--- config.mk ---
export PLATFORM = ihp-sg13g2
export DESIGN_NAME = seq_sort
export DESIGN_NICKNAME = d
export VERILOG_FILES = /design/src/rtl/seq_sort.sv
export SDC_FILE = /design/constraint.sdc
export NUM_CORES = 1
export LEC_CHECK = 0
export ABC_AREA = 0
export BUFFER_PORTS_ARGS = -buffer_cell sg13g2_buf_1
export CORE_MARGIN = 20
export CORE_UTILIZATION = 55
export DETAILED_ROUTE_END_ITERATION = 8
export GPL_TIMING_DRIVEN = 0
export PLACE_DENSITY = 0.85
export SKIP_LAST_GASP = 1
export SYNTH_ARGS = -nofsm -noshare
export SYNTH_HDL_FRONTEND = slang
export SYNTH_SLANG_ARGS = --single-unit
export TNS_END_PERCENT = 1
--- constraint.sdc ---
create_clock -name clk -period 3.5 [get_ports clk]
set_input_delay 0.35 -clock clk [delete_from_list [all_inputs] [get_ports clk]]
set_output_delay 0.35 -clock clk [all_outputs]
set_load 0.03 [all_outputs]
--- src/rtl/seq_sort.sv ---
// seq_sort: sequential sorter for one vector of N unsigned W-bit words.
// An odd-even transposition network runs one compare-exchange phase per
// clock for exactly N phases, so latency is fixed at N cycles. Sort direction
// is latched with each vector. The input and output sides each use a
// valid/ready handshake, and the two handshakes never overlap.
//
// Ports:
//   clk, rst       clock; asynchronous active-high reset
//   in_valid/ready input handshake; in_data and descend are captured on accept
//   in_data        N*W unsorted vector, element i in [i*W +: W]
//   descend        0 = ascending, 1 = descending
//   out_valid/ready output handshake
//   out_data       N*W sorted vector, driven straight from the element registers
//   busy           high while sorting or holding a result

// One compare-exchange cell. When en_i is low both values pass through
// unchanged, so the parent can take either output without caring which
// cells are enabled in the current phase.
module seq_sort_cx #(
    parameter int W = 8
) (
    input  logic [W-1:0] a_i,
    input  logic [W-1:0] b_i,
    input  logic         desc_i,
    input  logic         en_i,
    output logic [W-1:0] lo_o,
    output logic [W-1:0] hi_o
);
    logic swap;

    // Strict comparisons, so equal values never swap.
    assign swap = en_i && (desc_i ? (a_i < b_i) : (a_i > b_i));
    assign lo_o = swap ? b_i : a_i;
    assign hi_o = swap ? a_i : b_i;
endmodule

module seq_sort #(
    parameter int W  = 8,
    parameter int N  = 4,
    parameter int CW = $clog2(N) + 1
) (
    input  logic           clk,
    input  logic           rst,
    input  logic           in_valid,
    output logic           in_ready,
    input  logic [N*W-1:0] in_data,
    input  logic           descend,
    output logic           out_valid,
    input  logic           out_ready,
    output logic [N*W-1:0] out_data,
    output logic           busy
);
    typedef enum logic [1:0] {IDLE, SORT, DONE} state_t;

    localparam logic [CW-1:0] LAST_PHASE = CW'(N - 1);

    state_t                  state_q, state_d;
    logic [N-1:0][W-1:0]     elem_q, elem_d;
    logic [N-1:0][W-1:0]     net_elem;
    logic [N-2:0][W-1:0]     cx_lo, cx_hi;
    logic [CW-1:0]           phase_q, phase_d;
    logic                    desc_q, desc_d;

    // Cell i compares elements (i, i+1). It fires on phases whose parity
    // matches i: even cells on even phases, odd cells on odd phases.
    for (genvar i = 0; i < N - 1; i++) begin : g_cx
        localparam logic ODD = ((i % 2) == 1);
        seq_sort_cx #(.W(W)) u_cx (
            .a_i    (elem_q[i]),
            .b_i    (elem_q[i+1]),
            .desc_i (desc_q),
            .en_i   (phase_q[0] == ODD),
            .lo_o   (cx_lo[i]),
            .hi_o   (cx_hi[i])
        );
    end

    // Element j is the low side of cell j when that cell's parity matches
    // the phase, and otherwise the high side of cell j-1. The end elements
    // have no partner on one side and hold during that phase.
    for (genvar j = 0; j < N; j++) begin : g_el
        localparam logic ODD = ((j % 2) == 1);
        if (j == 0) begin : g_first
            assign net_elem[j] = (phase_q[0] == ODD) ? cx_lo[j] : elem_q[j];
        end else if (j == N - 1) begin : g_last
            assign net_elem[j] = (phase_q[0] == ODD) ? elem_q[j] : cx_hi[j-1];
        end else begin : g_mid
            assign net_elem[j] = (phase_q[0] == ODD) ? cx_lo[j] : cx_hi[j-1];
        end
    end

    always_ff @(posedge clk or posedge rst) begin
        if (rst) begin
            state_q <= IDLE;
            elem_q  <= '0;
            phase_q <= '0;
            desc_q  <= 1'b0;
        end else begin
            state_q <= state_d;
            elem_q  <= elem_d;
            phase_q <= phase_d;
            desc_q  <= desc_d;
        end
    end

    always_comb begin
        state_d   = state_q;
        elem_d    = elem_q;
        phase_d   = phase_q;
        desc_d    = desc_q;
        in_ready  = 1'b0;
        out_valid = 1'b0;
        case (state_q)
            IDLE: begin
                in_ready = 1'b1;
                if (in_valid) begin
                    elem_d  = in_data;
                    desc_d  = descend;
                    phase_d = '0;
                    state_d = SORT;
                end
            end
            SORT: begin
                elem_d  = net_elem;
                phase_d = phase_q + 1'b1;
                // No early exit: N phases always run, keeping latency fixed.
                if (phase_q == LAST_PHASE) state_d = DONE;
            end
            DONE: begin
                out_valid = 1'b1;
                if (out_ready) state_d = IDLE;
            end
            default: state_d = IDLE;
        endcase
    end

    assign out_data = elem_q;
    assign busy     = (state_q != IDLE);
endmodule
==> results of run 1 <==
## cell usage after synthesis, drive strengths merged
cell and number:
a21o 6, mux2 56, nand4 3, nand2 7
nand2b 18, xor2 9, a21oi 33, nor2b 18
inv 22, nor4 3, a221oi 8, o21ai 13
nand3b 2, and2 2, dfrbpq 38, buf 20
xnor2 13, nand3 4, nor2 23, nor3 5
a22oi 5, or2 2
## final cells by class
type                            count  share of cell area
Clock buffer                        9              0.0225
Timing Repair Buffer               94               0.118
Clock inverter                      2             0.00188
Buffer                             20              0.0375
Multi-Input combinational cell    230               0.479
Sequential cell                    38               0.321
Inverter                           22              0.0206
## stage by stage
stage / utilization / setup WS (ns) / instance area (um^2)
final: 0.676 / 1.54 / 5800
after global routing: 0.676 / 1.46 / 5800
after CTS: 0.676 / 1.55 / 5800
after detailed placement: 0.660 / 1.58 / 5660
after global placement: 0.640 / 1.78 / 5490
after floorplan: - / 1.91 / 4980
## kinds of logic after synthesis
| family | synth area share |
|---|---|
| AND/OR/NAND/NOR | 0.154 |
| flip-flops | 0.374 |
| XOR/XNOR | 0.0641 |
| buffers and inverters | 0.0678 |
| AO/OA/AOI/OAI | 0.136 |
| multiplexers | 0.204 |
## worst min-delay path by stage
| stage | from | to | slack, ns | depth (start not counted) |
|---|---|---|---|---|
| 5_1_grt | out_ready | state_q[1] | 0.28 | 3 |
| 3_5_place_dp | out_data[8] | out_data[8] | 0.31 | 1 |
| 6_report | out_ready | state_q[1] | 0.30 | 3 |
| 2_1_floorplan | phase_q[1] | phase_q[1] | 0.30 | 2 |
| 4_1_cts | out_ready | state_q[1] | 0.29 | 3 |
| 3_3_place_gp | phase_q[1] | phase_q[1] | 0.32 | 2 |
## registers in the layout, summed over array words and instances (netlist names)
name	cells
out_data	32
desc_q	1
state_q	2
phase_q	3
## critical path, cell delays in order (launching register included)
cell and delay (ns):
dfrbpq_1 0.21, buf_8 0.08, buf_1 0.18, xnor2_1 0.14, nand4_1 0.23, nor4_2 0.20, nor3_1 0.07, a221oi_1 0.27
a21oi_2 0.29, mux2_1 0.19
## layer usage
| metal | part of all wire | vias up | wire, um |
|---|---|---|---|
| Metal1 | - | 1322 | - |
| Metal2 | 0.51 | 1211 | 5990 |
| Metal3 | 0.44 | 82 | 5220 |
| Metal4 | 0.045 | 2 | 527 |
| Metal5 | 0.0031 | - | 36 |
==> impl_metrics.csv, run 1 <==
group,metric,value,unit
status,status,"completed",
timing,max_freq,510,MHz
route,first_pass_iters,4,
finish,num-nets-final,452,
timing,relSlewSlack,0.881,
synthesis,yosysWarnings,1,
timing,period_minus_slack,1.96,ns
route,num_vias,2617,
placed_design,port-buffer-count,71,
timing,hold_ws,0.304,ns
timing,setup_violations,0,
route,drc,0,
clocking,h-tree-depth,3,
synthesis,seq_area_frac_synth,0.374,
route,vias_per_cell,6.31,
global_route,grt_max_degree,9,
global_route,grt-ovfl-total,0,
clocking,clk_latency,0.23,ns
clocking,cts_tree,"done",
floorplanning,die-height,135,um
finish,layoutNonFillerInstCount,415,
timing,maxSlewViolCount,0,
placed_design,gp_congestion,0.507,
clocking,cts_root_buf,"buf_4",
critical_path,cp.arrival,2.07,ns
finish,register_area,1860,um^2
synthesis,yosys.area.top_type,"dfrbpq_1",
global_route,first_global_vias,2574,
timing,worstMarginPinSlew,0.299,ns
synthesis,synthCells,310,
global_route,grt_use_metal3,0.141,
route,routed_wl,11800,um
critical_path,cp-startpoint,"out_data[13]",
critical_path,reg2reg_to,"out_data[3]",
finish,area_growth,16.5,%
clocking,cts-resized-gates,0,
critical_path,startpoint_type,"flop",
global_route,grt_usage,0.0901,
placed_design,placed_cells,404,
synthesis,syn_area,4980,um^2
timing,drv_fanout,0,
synthesis,synth_area_per_cell,16.1,um^2
hold_path,hold_path.class,"input pin to flop",
floorplanning,io_pins,72,
clocking,clock_tree.buffer_depth,2,
global_route,antenna_found_initial,0,
placed_design,place_hpwl,9170,um
critical_path,critPathMaxFanout,8,
clocking,cts.sinks,38,
timing,finalCritPeriodShare,0.560,
synthesis,ys_seq_elements,38,
route,ant_nets,0,
flow_run,drv_cap,0,
critical_path,crit_path_end,"out_data[3]",
route,drtIter0Drc,184,
synthesis,synth_nets,347,
finish,layout_commonest_cell,"buf_1",
finish,final.fill_count,432,
timing,fin_skew,0.00696,ns
floorplanning,die_x,135,um
clocking,cts_hold_buffers,0,
floorplanning,taps,0,
global_route,grt_pass1_wl,17500,um
finish,mostFrequentLayoutCells,"buf_1, mux2_1, dfrbpq_1, a21oi_1, inv_1",
global_route,gr-max-usage-layer,"Metal2",
timing,rsz0062_at_grt,"no",
clocking,cts_made_buffers,9,
floorplanning,start_util,0.580,
critical_path,path_class,"flop to flop",
critical_path,cp.required,3.61,ns
route,wl_per_cell,28.4,um
critical_path,end_kind,"flop",
synthesis,synthTopCellsByArea,"dfrbpq_1, mux2_1, a21oi_1",
floorplanning,die_area,18300,um^2
timing,hold_viol_final,0,
synthesis,synth_cell_types,29,
clocking,postCtsSetupRepairBufs,0,
finish,diodes,0,
finish,drive_above_1_share,0.0506,
floorplanning,rows,24,
finish,multi_input_area,2780,um^2
global_route,use_metal4,0.00157,
critical_path,r2r_slack,1.54,ns
timing,tns,0,ns
critical_path,reg2reg_from,"out_data[13]",
critical_path,ff2ff_path_depth,9,
global_route,metal2_usage,0.228,
floorplanning,fp.coreArea,8580,um^2
clocking,path_clk_slew,0.05,ns
synthesis,synth_top_area_frac,0.374,
Power of run 1 is not shown: default switching activity piles up to over one toggle a cycle in this logic, so the estimate is an artifact.
==> run 2: changes to the inputs <==
--- a/config.mk
+++ b/config.mk
@@ -8,10 +8,10 @@
 export ABC_AREA = 0
 export BUFFER_PORTS_ARGS = -buffer_cell sg13g2_buf_1
 export CORE_MARGIN = 20
-export CORE_UTILIZATION = 55
+export CORE_UTILIZATION = 50
 export DETAILED_ROUTE_END_ITERATION = 8
 export GPL_TIMING_DRIVEN = 0
-export PLACE_DENSITY = 0.85
+export PLACE_DENSITY = 0.82
 export SKIP_LAST_GASP = 1
 export SYNTH_ARGS = -nofsm -noshare
 export SYNTH_HDL_FRONTEND = slang
==> constraint.sdc (replaced) <==
create_clock -name clk -period 1.8 [get_ports clk]
set_input_delay 0.18 -clock clk [delete_from_list [all_inputs] [get_ports clk]]
set_output_delay 0.18 -clock clk [all_outputs]
set_load 0.03 [all_outputs]
==> impl_metrics.csv, run 2 (same netlist as run 1, synthesis figures left out) <==
group,metric,value,unit
status,status,"completed",
route,first_pass_iters,4,
finish,mostFrequentLayoutCells,"buf_1, mux2_1, dfrbpq_1, a21oi_1, inv_1",
critical_path,path_class,"flop to flop",
floorplanning,io_pins,72,
global_route,grt-ovfl-total,0,
finish,final_util,0.623,
critical_path,critPathBufInv,3,
placed_design,place_hpwl,9430,um
finish,drive_above_1_share,0.0670,
critical_path,r2r_slack,0.09,ns
finish,layoutNonFillerInstCount,418,
clocking,path_clk_slew,0.04,ns
timing,fin_skew,0.00556,ns
placed_design,gp_congestion,0.530,
clocking,cts_tree,"done",
clocking,cts_made_buffers,9,
route,drc,0,
timing,relSlewSlack,0.882,
finish,area_growth,17.5,%
timing,worstMarginPinSlew,0.295,ns
timing,hold_viol_final,0,
floorplanning,die_area,19500,um^2
timing,drv_fanout,0,
critical_path,cp_common_cell,"a221oi_1",
clocking,cts_root_buf,"buf_4",
critical_path,cp.arrival,1.83,ns
timing,max_freq,584,MHz
route,wl_per_cell,28.5,um
floorplanning,die_x,140,um
timing,setup_violations,0,
route,drtIter0Drc,197,
global_route,grt_max_degree,9,
finish,diodes,0,
global_route,grt_usage,0.0843,
clocking,cts.sinks,38,
timing,rsz0062_at_grt,"yes",
finish,layout_commonest_cell,"buf_1",
finish,largest_register_ffs,32,
timing,finalCritPeriodShare,0.951,
global_route,first_global_vias,2596,
flow_run,drv_cap,0,
clocking,clock_tree.buffer_depth,2,
finish,num-nets-final,455,
floorplanning,fp.coreArea,9390,um^2
critical_path,critPathMaxFanout,8,
clocking,cts_hold_buffers,0,
clocking,clk_latency,0.24,ns
floorplanning,rows,25,
clocking,h-tree-depth,3,
timing,tns,0,ns
critical_path,startpoint_type,"flop",
placed_design,port-buffer-count,71,
timing,period_minus_slack,1.71,ns
hold_path,hold_path.class,"input pin to flop",
floorplanning,die-height,140,um
route,routed_wl,11900,um
route,ant_nets,0,
critical_path,crit_slowest_cell,"mux2_1",
critical_path,worstPathCellList,"buf_1, buf_2, nand2b_1, a221oi_1, a221oi_1, a221oi_1, mux2_1, o21ai_1, buf_2, mux2_1",
critical_path,critPathMaxStageDelay,0.23,ns
route,num_vias,2560,
route,vias_per_cell,6.12,
finish,final.fill_count,508,
timing,hold_ws,0.125,ns
critical_path,cp.required,1.91,ns
global_route,grt_pass1_wl,18000,um
timing,maxSlewViolCount,0,
global_route,antenna_found_initial,0,
critical_path,critPathTopFamily,"compound AO/OA/AOI/OAI gates",
placed_design,placed_cells,404,
floorplanning,start_util,0.530,
critical_path,end_kind,"flop",
floorplanning,taps,0,
[run 2: cell count changes in the layout (fill, tap and decap cells not counted), sizes merged]
cell / change
buf: +3
[run 2: final timing paths]
kind,endpoint,startpoint,cells past startpoint
setup / recovery,out_data[17],out_data[21],10
hold / removal,state_q[1],out_ready,3
setup reg to reg,out_data[17],out_data[21],10
hold reg to reg,out_data[8],out_data[8],1
max in group asynchronous,out_data[16],rst,4
min in group asynchronous,phase_q[0],rst,3
[run 2: cell type report]
class                           instances  area (um^2)  area share
Buffer                                 20          218      0.0372
Clock buffer                            9          131      0.0223
Clock inverter                          2         10.9     0.00186
Inverter                               22          120      0.0205
Multi-Input combinational cell        230         2780       0.475
Sequential cell                        38         1860       0.318
Timing Repair Buffer                   97          731       0.125
[run 2: layer usage]
| layer | wire (um) | share of wire | vias up | track usage |
|---|---|---|---|---|
| Metal1 | - | - | 1316 | - |
| Metal2 | 6090 | 0.51 | 1160 | 0.217 |
| Metal3 | 5340 | 0.45 | 82 | 0.130 |
| Metal4 | 478 | 0.040 | 2 | 0.00167 |
| Metal5 | 7 | 0.00059 | - | 0 |
[run 2: stage by stage]
step           worst slack, ns  area [um^2]
2_1_floorplan            0.212         4980
3_3_place_gp            0.0654         5490
3_5_place_dp            -0.135         5660
4_1_cts                 0.0187         5840
5_1_grt                -0.0133         5850
6_report                0.0883         5850
[run 2: what timing repair did]
item | in CTS | in global routing
hold endpoints to repair | 0 | 0
setup buffers | 3 | 0
endpoints found under the setup margin | 16 | 32
resized for setup | 0 | 5
gates cloned | 0 | 0
pin swaps | 3 | 2
[run 2: worst reg2reg max path: stages (launching register included)]
cell and delay, ns:
dfrbpq_1 0.18, buf_1 0.09, buf_2 0.14, nand2b_1 0.11
a221oi_1 0.16, a221oi_1 0.07, a221oi_1 0.13, mux2_1 0.23
o21ai_1 0.10, buf_2 0.18, mux2_1 0.19
Power of run 2 is left out for the same reason.
==> run 3: changes to the inputs <==
--- a/config.mk
+++ b/config.mk
@@ -6,7 +6,7 @@
 export NUM_CORES = 1
 export LEC_CHECK = 0
 export ABC_AREA = 0
-export BUFFER_PORTS_ARGS = -buffer_cell sg13g2_buf_1
+export BUFFER_PORTS_ARGS = -buffer_cell sg13g2_buf_2
 export CORE_MARGIN = 20
 export CORE_UTILIZATION = 50
 export DETAILED_ROUTE_END_ITERATION = 8
==> impl_metrics.csv, run 3 (same netlist as run 1, synthesis figures left out) <==
group,metric,value,unit
global_route,first_global_vias,2686,
critical_path,cp.required,1.91,ns
clocking,clock_tree.buffer_depth,2,
finish,largest_register_ffs,32,
clocking,cts.sinks,38,
global_route,antenna_found_initial,0,
global_route,grt_max_degree,9,
timing,relSlewSlack,0.870,
hold_path,hold_path.class,"input pin to flop",
finish,final.fill_count,496,
route,vias_per_cell,6.15,
timing,fin_skew,0.00429,ns
floorplanning,die_x,140,um
global_route,grt_usage,0.0842,
route,first_pass_iters,5,
flow_run,drv_cap,0,
critical_path,reg2reg_to,"out_data[14]",
route,metal3RoutedLength,5260,um
timing,rsz0062_at_grt,"yes",
critical_path,ff2ff_path_depth,10,
floorplanning,die_area,19500,um^2
route,drc,0,
timing,worstMarginPinSlew,0.327,ns
status,status,"completed",
clocking,cts_tree,"done",
timing,drv_fanout,0,
timing,hold_viol_final,0,
finish,num-nets-final,455,
finish,final_cell_area,5980,um^2
route,drt-metal2-wl,5810,um
route,num_vias,2570,
clocking,clk_latency,0.23,ns
finish,drive_above_1_share,0.234,
finish,area_growth,20.1,%
floorplanning,start_util,0.530,
placed_design,gp_congestion,0.530,
route,metal4_length,793,um
clocking,h-tree-depth,3,
timing,setup_violations,0,
floorplanning,die-height,140,um
placed_design,placed_cells,404,
route,routed_wl,11900,um
hold_path,min-delay-start,"out_ready",
floorplanning,io_pins,72,
timing,finalCritPeriodShare,0.969,
hold_path,hold-path-cell-count,3,
clocking,cts_made_buffers,9,
critical_path,critPathMaxFanout,8,
timing,period_minus_slack,1.74,ns
critical_path,cp.arrival,1.85,ns
route,drtIter0Drc,160,
hold_path,holdPathEnd,"state_q[1]",
floorplanning,rows,25,
finish,layoutNonFillerInstCount,418,
critical_path,reg2reg_from,"out_data[13]",
global_route,grt_pass1_wl,18200,um
timing,max_freq,573,MHz
global_route,grt-ovfl-total,0,
placed_design,place_area,5790,um^2
critical_path,startpoint_type,"flop",
placed_design,place_hpwl,9490,um
floorplanning,taps,0,
route,wl_per_cell,28.5,um
finish,diodes,0,
clocking,cts_hold_buffers,0,
critical_path,end_kind,"flop",
finish,mostFrequentLayoutCells,"buf_2, mux2_1, dfrbpq_1, buf_1, a21oi_1",
route,ant_nets,0,
floorplanning,fp.coreArea,9390,um^2
critical_path,path_class,"flop to flop",
finish,layout_commonest_cell,"buf_2",
placed_design,port-buffer-count,71,
timing,maxSlewViolCount,0,
critical_path,r2r_slack,0.06,ns
clocking,path_clk_slew,0.04,ns
finish,final_util,0.637,
clocking,cts_root_buf,"buf_4",
run 3: changes by cell type in the layout (fill, tap and decap cells not counted):
cell	previous run	this run
buf_2	7	77
buf_1	103	33
run 3: layer usage:
metal | global-route usage | vias to the layer above | part of all wire
Metal5 | 0 | - | 0.0060
Metal4 | 0.00406 | 5 | 0.066
Metal3 | 0.135 | 107 | 0.44
Metal2 | 0.206 | 1140 | 0.49
Metal1 | - | 1318 | -
run 3: timing repair:
action                     4_1_cts  5_1_grt
setup endpoints to repair       16       32
pin swaps                        3        2
setup buffers                    3        0
hold endpoints to repair         0        0
resized for setup                0        5
run 3: critical path, stage by stage (launching register included):
cell,delay (ns)
dfrbpq_1,0.21
buf_8,0.08
buf_2,0.12
xnor2_1,0.12
nand4_1,0.21
buf_1,0.13
nor3_1,0.10
a221oi_1,0.12
a221oi_1,0.19
buf_4,0.18
mux2_1,0.18
run 3: how the worst max path moves through the flow:
| stage | from | to | cells past startpoint |
|---|---|---|---|
| detailed placement | out_data[13] | out_data[2] | 9 |
| global route | state_q[0] | out_data[11] | 10 |
| floorplan | out_data[13] | out_data[10] | 9 |
| CTS | state_q[0] | out_data[11] | 10 |
| global placement | out_data[12] | out_data[3] | 7 |
| finish | out_data[13] | out_data[14] | 10 |
run 3: area by class of cell:
cell class | instances | area (um^2) | area share
clock inverters | 2 | 10.9 | 0.00182
flip-flops and latches | 38 | 1860 | 0.311
repair buffers | 97 | 858 | 0.144
plain buffers | 20 | 218 | 0.0364
clock buffers | 9 | 131 | 0.0219
inverters | 22 | 120 | 0.0200
multi-input cells | 230 | 2780 | 0.465
run 3: metrics by stage:
step	setup slack (ns)	TNS, ns	hold WS [ns]
3_5_place_dp	-0.136	-1.82	0.333
3_3_place_gp	0.0645	0	0.319
6_report	0.0554	0	0.138
2_1_floorplan	0.212	0	0.304
5_1_grt	-0.0438	-0.639	0.112
4_1_cts	-0.00563	-0.00563	0.126
Power of run 3 is left out for the same reason.
